===== config.mk =====
export PLATFORM = asap7
export DESIGN_NAME = popcount_seq
export DESIGN_NICKNAME = d
export VERILOG_FILES = /design/src/rtl/popcount_seq.sv
export SDC_FILE = /design/constraint.sdc
export NUM_CORES = 1
export LEC_CHECK = 0
export BUFFER_PORTS_ARGS = -buffer_cell BUFx2_ASAP7_75t_R
export CORE_AREA = 2.5 2.5 7.2 9.7
export CORNER = WC
export CTS_BUF_LIST = BUFx4_ASAP7_75t_R
export CTS_CLUSTER_DIAMETER = 8
export DETAILED_ROUTE_END_ITERATION = 16
export DIE_AREA = 0 0 9.7 12.2
export PLACE_DENSITY = 0.77
export SYNTH_ARGS = -nofsm -noshare
export SYNTH_HDL_FRONTEND = slang
export SYNTH_SLANG_ARGS = --single-unit

===== constraint.sdc =====
# times in ps, capacitances in fF
create_clock -name clk -period 630 [get_ports clk]
set_clock_uncertainty 20 [all_clocks]
set_input_delay 31.5 -clock clk [delete_from_list [all_inputs] [get_ports clk]]
set_output_delay 31.5 -clock clk [all_outputs]
set_load 0.5 [all_outputs]

===== src/rtl/popcount_seq.sv =====
// Serial popcount: accepts a WIDTH-bit word, counts STEP bits per clock, returns the count.
// Optional abort input enabled by defining POPCOUNT_SEQ_ABORT_EN.
module popcount_seq #(
  parameter int WIDTH = 8,
  parameter int STEP  = 1,
  localparam int CW   = $clog2(WIDTH+1)
) (
  input  logic             clk,
  input  logic             rst_n,
`ifdef POPCOUNT_SEQ_ABORT_EN
  input  logic             abort,
`endif
  input  logic             in_valid,
  output logic             in_ready,
  input  logic [WIDTH-1:0] in_data,
  output logic             out_valid,
  input  logic             out_ready,
  output logic [CW-1:0]    out_count,
  output logic             busy
);

  localparam int BEATS = WIDTH / STEP;
  localparam int BW    = $clog2(BEATS + 1);

  localparam logic [1:0] S_IDLE  = 2'd0;
  localparam logic [1:0] S_COUNT = 2'd1;
  localparam logic [1:0] S_DONE  = 2'd2;

  if (WIDTH < 1) begin : g_bad_width
    $error("popcount_seq: WIDTH must be >= 1");
  end
  if (STEP < 1 || (WIDTH % STEP) != 0) begin : g_bad_step
    $error("popcount_seq: STEP must divide WIDTH exactly");
  end

  logic [1:0]       state_q, state_d;
  logic [WIDTH-1:0] shift_q, shift_d;
  logic [CW-1:0]    acc_q, acc_d;
  logic [BW-1:0]    beats_q, beats_d;
  logic [CW-1:0]    cnt_q, cnt_d;
  logic [CW-1:0]    pc, sum;

  always_comb begin
    pc = '0;
    for (int i = 0; i < STEP; i++) pc = pc + CW'(shift_q[i]);
    sum = acc_q + pc;

    state_d = state_q;
    shift_d = shift_q;
    acc_d   = acc_q;
    beats_d = beats_q;
    cnt_d   = cnt_q;
    case (state_q)
      S_IDLE: if (in_valid) begin
        shift_d = in_data;
        acc_d   = '0;
        beats_d = BW'(BEATS);
        state_d = S_COUNT;
      end
      S_COUNT: begin
        acc_d   = sum;
        shift_d = shift_q >> STEP;
        beats_d = beats_q - BW'(1);
        if (beats_q == BW'(1)) begin
          cnt_d   = sum;
          state_d = S_DONE;
        end
      end
      S_DONE: if (out_ready) state_d = S_IDLE;
      default: state_d = S_IDLE;
    endcase
`ifdef POPCOUNT_SEQ_ABORT_EN
    // Abort drops the in-flight word but leaves the last delivered count visible.
    if (abort && state_q != S_IDLE) begin
      state_d = S_IDLE;
      acc_d   = '0;
      beats_d = '0;
      cnt_d   = cnt_q;
    end
`endif
  end

  always_ff @(posedge clk or negedge rst_n) begin
    if (!rst_n) begin
      state_q <= S_IDLE;
      shift_q <= '0;
      acc_q   <= '0;
      beats_q <= '0;
      cnt_q   <= '0;
    end else begin
      state_q <= state_d;
      shift_q <= shift_d;
      acc_q   <= acc_d;
      beats_q <= beats_d;
      cnt_q   <= cnt_d;
    end
  end

  assign in_ready  = (state_q == S_IDLE);
  assign out_valid = (state_q == S_DONE);
  assign busy      = (state_q != S_IDLE);
  assign out_count = cnt_q;

endmodule


Yosys cells after proc, flatten, opt, wreduce, memory -nomap -nowiden
Index checks and enable logic that the tools add are counted.
- memory bits (read-only): 0
- bits in writable memories: 0
- output and inout bits: 7
- latch bits: 0
- register bits: 22
- memories kept: 0
- word-level logic and storage cells: 29
- shift-type cells: 0
- eq/ne operators: 6
- $lt $le $gt $ge: 0
- reduce and logical (&&, ||, !) cells: 6
- multiplexer cells: 10
- add/sub/neg operators: 2
- multiply operators: 0
- bitwise logic cells: 0
- div/mod/pow operators: 0
- operator list (cell ; count):
    $pmux 4 s2 ; 2
    $pmux 8 s2 ; 1
    $mux 4 ; 2
    $mux 8 ; 1
    $mux 2 ; 3
    $pmux 2 s3 ; 1
    $add 4x1->4 ; 1
    $eq 4x1->1 const B ; 1
    $ne 2x2->1 const B ; 2
    $reduce_and 2->1 ; 2
    $reduce_bool 2->1 ; 2
    $sub 4x1->4 const B ; 1
    $reduce_and 3->1 ; 1
    $eq 2x1->1 const B ; 1
    $eq 2x2->1 const B ; 1
    $logic_not 2->1 ; 1
    $ne 2x1->1 const B ; 1

Logic depth before layout (Yosys ltp)
Gate-level depths: netlist (run 1).
- depth after elaboration: 3
- gate-level depth with buffers: 6

Worst setup path before layout (run 1)
OpenSTA, ideal clock, no wires.
- path kind: register -> register
- start point: reg shift_q[0]
- end point: reg acc_q[3]
- path buffers: 1
- stages on the path, launching flop included: 6
- arrival: 305.0 ps
- setup time: 33.3 ps
- data required time: 576.7 ps
- setup slack: 271.7 ps
- path through: DFFASRHQNx1 -> OR3x1 -> NOR2x1 -> XNOR2x1 -> AO32x1 -> BUFx2
- longest elaborated chain between the ends: 2
- ends and longest elaborated chain (what ; RTL line ; source):
    start: declaration ; 37 ; logic [WIDTH-1:0] shift_q, shift_d;
    start signal: assignment ; 92 ; shift_q <= shift_d;
    $add 4x1->4 ; 46 ; sum = acc_q + pc;
    $pmux 4 s2 ; 53 ; case (state_q)
    end signal: assignment ; 87 ; acc_q <= '0;
    end signal: assignment ; 93 ; acc_q <= acc_d;
    end: declaration ; 38 ; logic [CW-1:0] acc_q, acc_d;
Every way passes these cells.
A chain may end at the register's enable or synchronous reset.

Final worst setup path (run 1)
- start point: reg state_q[0]
- end point: reg shift_q[7]
- longest elaborated chain between the ends: 3
- elaborated cells on any way between the ends: 6
- ends and longest elaborated chain (what ; RTL line ; source):
    start: declaration ; 36 ; logic [1:0] state_q, state_d;
    start signal: assignment ; 91 ; state_q <= state_d;
    $eq 2x1->1 / $logic_not 2->1 (equally long branches) ; 53 ;
    $reduce_bool 2->1 (no line) / $ne 2x2->1 (equally long branches) ; - ;
    $reduce_and 2->1 (no line) ; - ;
Several ways; a longest one is shown, not always the timed one.

==> flow_summary.toml, run 1 <==
[outcome]
status = "completed"

[timing]
worst_slew_pin_slew_ps = 174
fmax_ghz = 2.22
relSlewSlack_pct = 45.6
timing.final.ws_setup_ps = 180
finalHoldViolCount = 0
tns_ps = 0
slew_violations = 0
setup_viol = 0
rsz0062_at_grt = "no"
min_period_ps = 450
fin_crit_sh_pct = 71.4

[clock_network]
cts_setup_buffers = 0
cts.sinks = 22
clkTransAtPathRegs_ps = 36
post_cts_resized = 0
clock_latency_ps = 75
cts_tree = "done"
hold_buffers = 16
clockBufferDepth = 2
root_buffer = "BUFx4"
cts_max_level = 1
cts_buffers = 3

[placed_design]
portBuffers = 18
dp_hpwl_microns = 235
place_ws_ps = 194
gp_congestion = 0.479
place_inst = 206
place_area_sq_um = 20.4

[synthesis]
synthDistinctLibCells = 28
ys_ff_latch = 22
post_synth.cell_area_avg_sq_um = 0.141
syn_area_sq_um = 17.6
synth_cells = 125
synth_warnings = 1
synth_seq_area_share_pct = 47.4

[worst_setup_path]
worst_ep_required_time_ps = 662
end_kind = "register"
path_delay_family = "compound AO/OA/AOI/OAI gates"
crit_path_max_incr_delay_ps = 141
cp.arrival_ps = 481
worstPathCellList = "INVx1 > OAI21x1 > AO32x1 > BUFx2"
crit_type = "reg2reg"
crit_fanout = 13
start_kind = "register"
crit_path_top_delay_cell = "DFFASRHQNx1"
path_buf_inv = 2

[cells_and_area]
fin_cells = 226
n_fill_cell = 181
area_growth_pct = 24.7
drive_gt1_share_pct = 33.0
fin_nets = 189
fin_area_sq_um = 21.9
antennaDiodeCount = 0

[global_route]
grt_pass1_wl_microns = 521
grt_usage_pct = 3.19
grt_pass1_vias = 1172
grt_max_degree = 23
overflow = 0

[routing]
drtAntennaViolNets = 0
first_iter_violations = 33
routed_wl_microns = 307
dr.pass1.iters = 3
vias = 1211
routedWlPerCell_microns = 1.36
viasPerCell = 5.36
drc = 0

[power_and_ir_drop]
leakagePower_nw = 192
powerDensity_nw_per_um2 = 7510
ir_worst_vdd_mv = 2.50

[flow_run]
drv_cap = 0

[floorplanning]
core_area_sq_um = 31.3
io_pins = 19
initial_core_util_pct = 56.1
die_x_microns = 9.70
die_area_sq_um = 118
num_rows = 25
die_y_microns = 12.2

[hold_path]
min_path_type = "in2reg"
## worst paths after layout
check / start / end / slack [ps] / depth (start not counted)
worst max-delay path: state_q[0]$_DFFE_PN0P_ / shift_q[7]$_DFFE_PN0P_ / 180 / 4
worst min-delay path: in_valid / beats_q[3]$_DFFE_PN0P_ / 5 / 3
worst max register to register: state_q[0]$_DFFE_PN0P_ / shift_q[7]$_DFFE_PN0P_ / 180 / 4
worst min register to register: shift_q[6]$_DFFE_PN0P_ / shift_q[6]$_DFFE_PN0P_ / 62 / 1
max in group asynchronous: rst_n / shift_q[3]$_DFFE_PN0P_ / 530 / 4
min in group asynchronous: rst_n / out_count[3]$_DFFE_PN0P_ / 20 / 4
## cell usage in the layout, fill, tap and decap left out
cell type     n
AND2x2        4
AND3x1        3
AND4x1        2
AO21x1       10
AO21x2        2
AO22x1        1
AO32x1        2
AOI21x1       7
AOI22x1       1
BUFx2        34
BUFx4         3
DFFASRHQNx1  22
INVx1        23
INVx2         1
INVx6         1
NAND2x1       5
NOR2x1        5
OA211x2       7
OA21x2        3
OAI21x1       2
OR3x1         9
OR4x1         2
OR5x1         1
TIEHIx1      22
XNOR2x1       1
XNOR2x2       2
XOR2x2        1
## per-stage QoR
stage,power (W),hold slack [ps],util [%]
global route,0.000172,5.24,70.0
CTS,0.000166,5.17,70.0
detailed placement,0.000148,43.4,65.1
floorplan,0.000140,-16.7,-
finish,0.000165,5.36,70.0
global placement,0.000146,43.5,65.1
## sequential cells by signal (all words and copies together) (netlist names)
signal     flops
acc_q          4
beats_q        4
out_count      4
shift_q        8
state_q        2
## synth_stat cells
cell type / count / share of area (%)
AO21x2: 2 / 1.2
AO22x1: 1 / 0.75
XOR2x2: 1 / 0.91
OAI21x1: 2 / 1.3
DFFASRHQNx1: 22 / 47
BUFx2: 4 / 1.7
AO21x1: 10 / 5.0
OR5x1: 1 / 0.66
NAND2x1: 5 / 2.5
OR4x1: 2 / 1.2
AOI22x1: 1 / 0.83
BUFx12f: 1 / 1.5
OA211x2: 7 / 4.6
AO32x1: 2 / 1.3
BUFx3: 2 / 0.99
TIEHIx1: 1 / 0.25
OR3x1: 9 / 4.5
AND3x1: 3 / 1.5
AOI21x1: 7 / 4.6
XNOR2x2: 2 / 1.8
AND2x2: 4 / 2.0
INVx6: 1 / 0.66
INVx1: 23 / 5.7
NOR2x1: 5 / 2.5
OA21x2: 3 / 1.7
BUFx6f: 1 / 0.83
XNOR2x1: 1 / 0.99
AND4x1: 2 / 1.2
## tightest hold or removal path, delay by kind of cell
| family | cells | cell delay [ps] |
|---|---|---|
| buffers and inverters | 2 | 59 |
| AO/OA/AOI/OAI | 1 | 36 |
## metal layers
metal	GRT usage [%]	routed length, microns	up-vias
M1	-	-	490
M2	6.24	106	658
M3	6.44	151	54
M4	1.66	33	9
M5	1.18	15	0
M6	0	0	0
M7	0	0	-
## layout make-up
| cell class | count | area (sq um) | area share (%) |
|---|---|---|---|
| timing repair buffer | 34 | 2.48 | 11.3 |
| clock inverter | 1 | 0.0583 | 0.266 |
| clock buffer | 3 | 0.306 | 1.40 |
| tap | 50 | 1.46 | 6.64 |
| inverter | 24 | 1.12 | 5.12 |
| tie | 22 | 0.962 | 4.39 |
| sequential | 22 | 8.34 | 38.0 |
| multi-input combinational | 70 | 7.22 | 32.9 |
## kinds of logic (layout without fill, tap and decap cells)
logic type             Yosys count  count (layout)  synth area share [%]
other                            1              22                 0.249
buffers and inverters           32              62                  11.4
flip-flops                      22              22                  47.4
XOR/XNOR                         4               4                  3.73
AND/OR/NAND/NOR                 31              31                  15.9
AO/OA/AOI/OAI                   35              35                  21.4
## where the power goes
part | switching [W] | total [W] | leakage, nW | internal, W
clock network | 0.00000952 | 0.0000166 | 5.66 | 0.00000708
logic | 0.0000350 | 0.0000805 | 136 | 0.0000453
registers | 0.0000156 | 0.0000678 | 50.6 | 0.0000521
total | 0.0000602 | 0.000165 | 192 | 0.000104
No activity file was read; power rests on OpenSTA's default activity.
==> inputs of run 2 (changes only) <==
--- a/config.mk
+++ b/config.mk
@@ -6,13 +6,13 @@
 export NUM_CORES = 1
 export LEC_CHECK = 0
 export BUFFER_PORTS_ARGS = -buffer_cell BUFx2_ASAP7_75t_R
-export CORE_AREA = 2.5 2.5 7.2 9.7
+export CORE_AREA = 2.5 2.5 7.4 9.9
 export CORNER = WC
 export CTS_BUF_LIST = BUFx4_ASAP7_75t_R
 export CTS_CLUSTER_DIAMETER = 8
 export DETAILED_ROUTE_END_ITERATION = 16
-export DIE_AREA = 0 0 9.7 12.2
-export PLACE_DENSITY = 0.77
+export DIE_AREA = 0 0 9.9 12.4
+export PLACE_DENSITY = 0.76
 export SYNTH_ARGS = -nofsm -noshare
 export SYNTH_HDL_FRONTEND = slang
 export SYNTH_SLANG_ARGS = --single-unit
==> constraint.sdc (replaced) <==
# times in ps, capacitances in fF
create_clock -name clk -period 394 [get_ports clk]
set_clock_uncertainty 20 [all_clocks]
set_input_delay 19.7 -clock clk [delete_from_list [all_inputs] [get_ports clk]]
set_output_delay 19.7 -clock clk [all_outputs]
set_load 0.5 [all_outputs]
==> run 2 against run 1 <==
Compared with the run above:
- wire length grew 9.4%
- count of clock-buffer cells in the layout did not move
- hold slack gained 0.17 ps
- setup slack worse by 160 ps
- sequential share of layout area decreased by 1.4 points
- via count increased by 6.7%
- critical path type unchanged
- critical endpoint is now out_count[0]$_DFFE_PN0P_
==> flow_summary.toml, run 2 (synthesized netlist as in run 1, its figures left out) <==
[floorplanning]
io_pins = 19
die_y_microns = 12.4
core_area_sq_um = 34.1
initial_core_util_pct = 51.6
num_rows = 26
die_x_microns = 9.90
die_area_sq_um = 123

[cells_and_area]
final_common_cell = "BUFx2"
ff_latch_area_sq_um = 8.34
n_fill_cell = 216
layout_common_cells = "BUFx2 (44), INVx1 (23), DFFASRHQNx1 (22), TIEHIx1 (22), AO21x1 (10)"
fin_cells = 238
regMostFlops = "shift_q"
largest_reg_flops = 8
area_growth_pct = 29.3
antennaDiodeCount = 0
drive_gt1_share_pct = 36.6
fin_nets = 200
multi_input_area_sq_um = 7.22

[placed_design]
portBuffers = 18
place_ws_ps = 23.2
place_inst = 216
gp_congestion = 0.475
dp_hpwl_microns = 244

[clock_network]
cts_buffers = 3
cts_tree = "done"
clockBufferDepth = 2
root_buffer = "BUFx4"
cts_max_level = 1
clock_latency_ps = 75
post_cts_resized = 0
clkTransAtPathRegs_ps = 36
cts.sinks = 22

[routing]
drc = 0
routed_wl_microns = 336
vias = 1292
first_iter_violations = 20
drtAntennaViolNets = 0
routedWlPerCell_microns = 1.41
viasPerCell = 5.43
dr.pass1.iters = 2

[timing]
relSlewSlack_pct = 53.3
rsz0062_at_grt = "no"
timing.final.ws_setup_ps = 20.4
slew_violations = 0
finalHoldViolCount = 0
setup_viol = 0
tns_ps = 0
fin_crit_sh_pct = 94.8
fmax_ghz = 2.68
min_period_ps = 374
worst_slew_pin_slew_ps = 149

[global_route]
grt_usage_pct = 3.45
overflow = 0
grt_pass1_wl_microns = 566
grt_max_degree = 23
grt_pass1_vias = 1256

[worst_setup_path]
crit_fanout = 9
crit_type = "reg2reg"
start_kind = "register"
end_kind = "register"
cp.arrival_ps = 401
worst_ep_required_time_ps = 422

[power_and_ir_drop]
ir_worst_vdd_mv = 4.15
powerDensity_nw_per_um2 = 12000
leakagePower_nw = 206

[hold_path]
min_path_type = "in2reg"

[flow_run]
drv_cap = 0

[outcome]
status = "completed"
run 2: timing repair:
action	4_1_cts	5_1_grt
hold endpoints to repair	34	0
hold buffers	18	0
endpoints found under the setup margin	0	1
setup buffers	0	1
run 2: layout make-up:
cell class,count,share of cell area [%]
well taps,52,6.66
multi-input cells,70,31.7
inverters,24,4.93
flip-flops and latches,22,36.6
tie cells,22,4.23
repair buffers,45,14.5
clock buffers,3,1.35
run 2: final timing paths:
path | slack, ps | from | end | cells after the start
worst min-delay path | 6 | in_data[2] | shift_q[2]$_DFFE_PN0P_ | 5
max in group asynchronous | 305 | rst_n | out_count[3]$_DFFE_PN0P_ | 4
min in group asynchronous | 9 | rst_n | out_count[2]$_DFFE_PN0P_ | 4
worst max-delay path | 20 | state_q[1]$_DFFE_PN0P_ | out_count[0]$_DFFE_PN0P_ | 5
worst min register to register | 65 | shift_q[4]$_DFFE_PN0P_ | shift_q[4]$_DFFE_PN0P_ | 1
worst max register to register | 20 | state_q[1]$_DFFE_PN0P_ | out_count[0]$_DFFE_PN0P_ | 5
run 2: per-stage QoR:
step                hold slack [ps]  cell area, sq um  total power (W)  utilization, %
finish                         5.54              22.8         0.000272            66.7
detailed placement             32.7              21.1         0.000244            61.7
CTS                            5.00              22.7         0.000271            66.5
global placement               32.9              21.1         0.000241            61.7
floorplan                     -28.5              18.5         0.000224               -
global route                   5.62              22.8         0.000284            66.7
run 2: report_power, final:
| group | leakage (nW) | total, W | switching (W) | internal (W) |
|---|---|---|---|---|
| sequential | 50.6 | 0.000100 | 0.0000170 | 0.0000833 |
| clock | 4.95 | 0.0000257 | 0.0000149 | 0.0000108 |
| combinational | 151 | 0.000146 | 0.0000672 | 0.0000786 |
run 2: worst max-delay path, cell delays in order (launching register included):
cell and delay [ps]:
DFFASRHQNx1 93, BUFx3 38, INVx6 11, OR5x1 115
NAND2x1 32, OA21x2 36
run 2: per-layer routing:
layer  global-route usage, %  vias up  wire (microns)
M5                      1.23        0              12
M7                         0        -               0
M3                      6.84       68             167
M2                      6.92      706             115
M6                         0        0               0
M4                      1.83        7              41
M1                         -      511               -
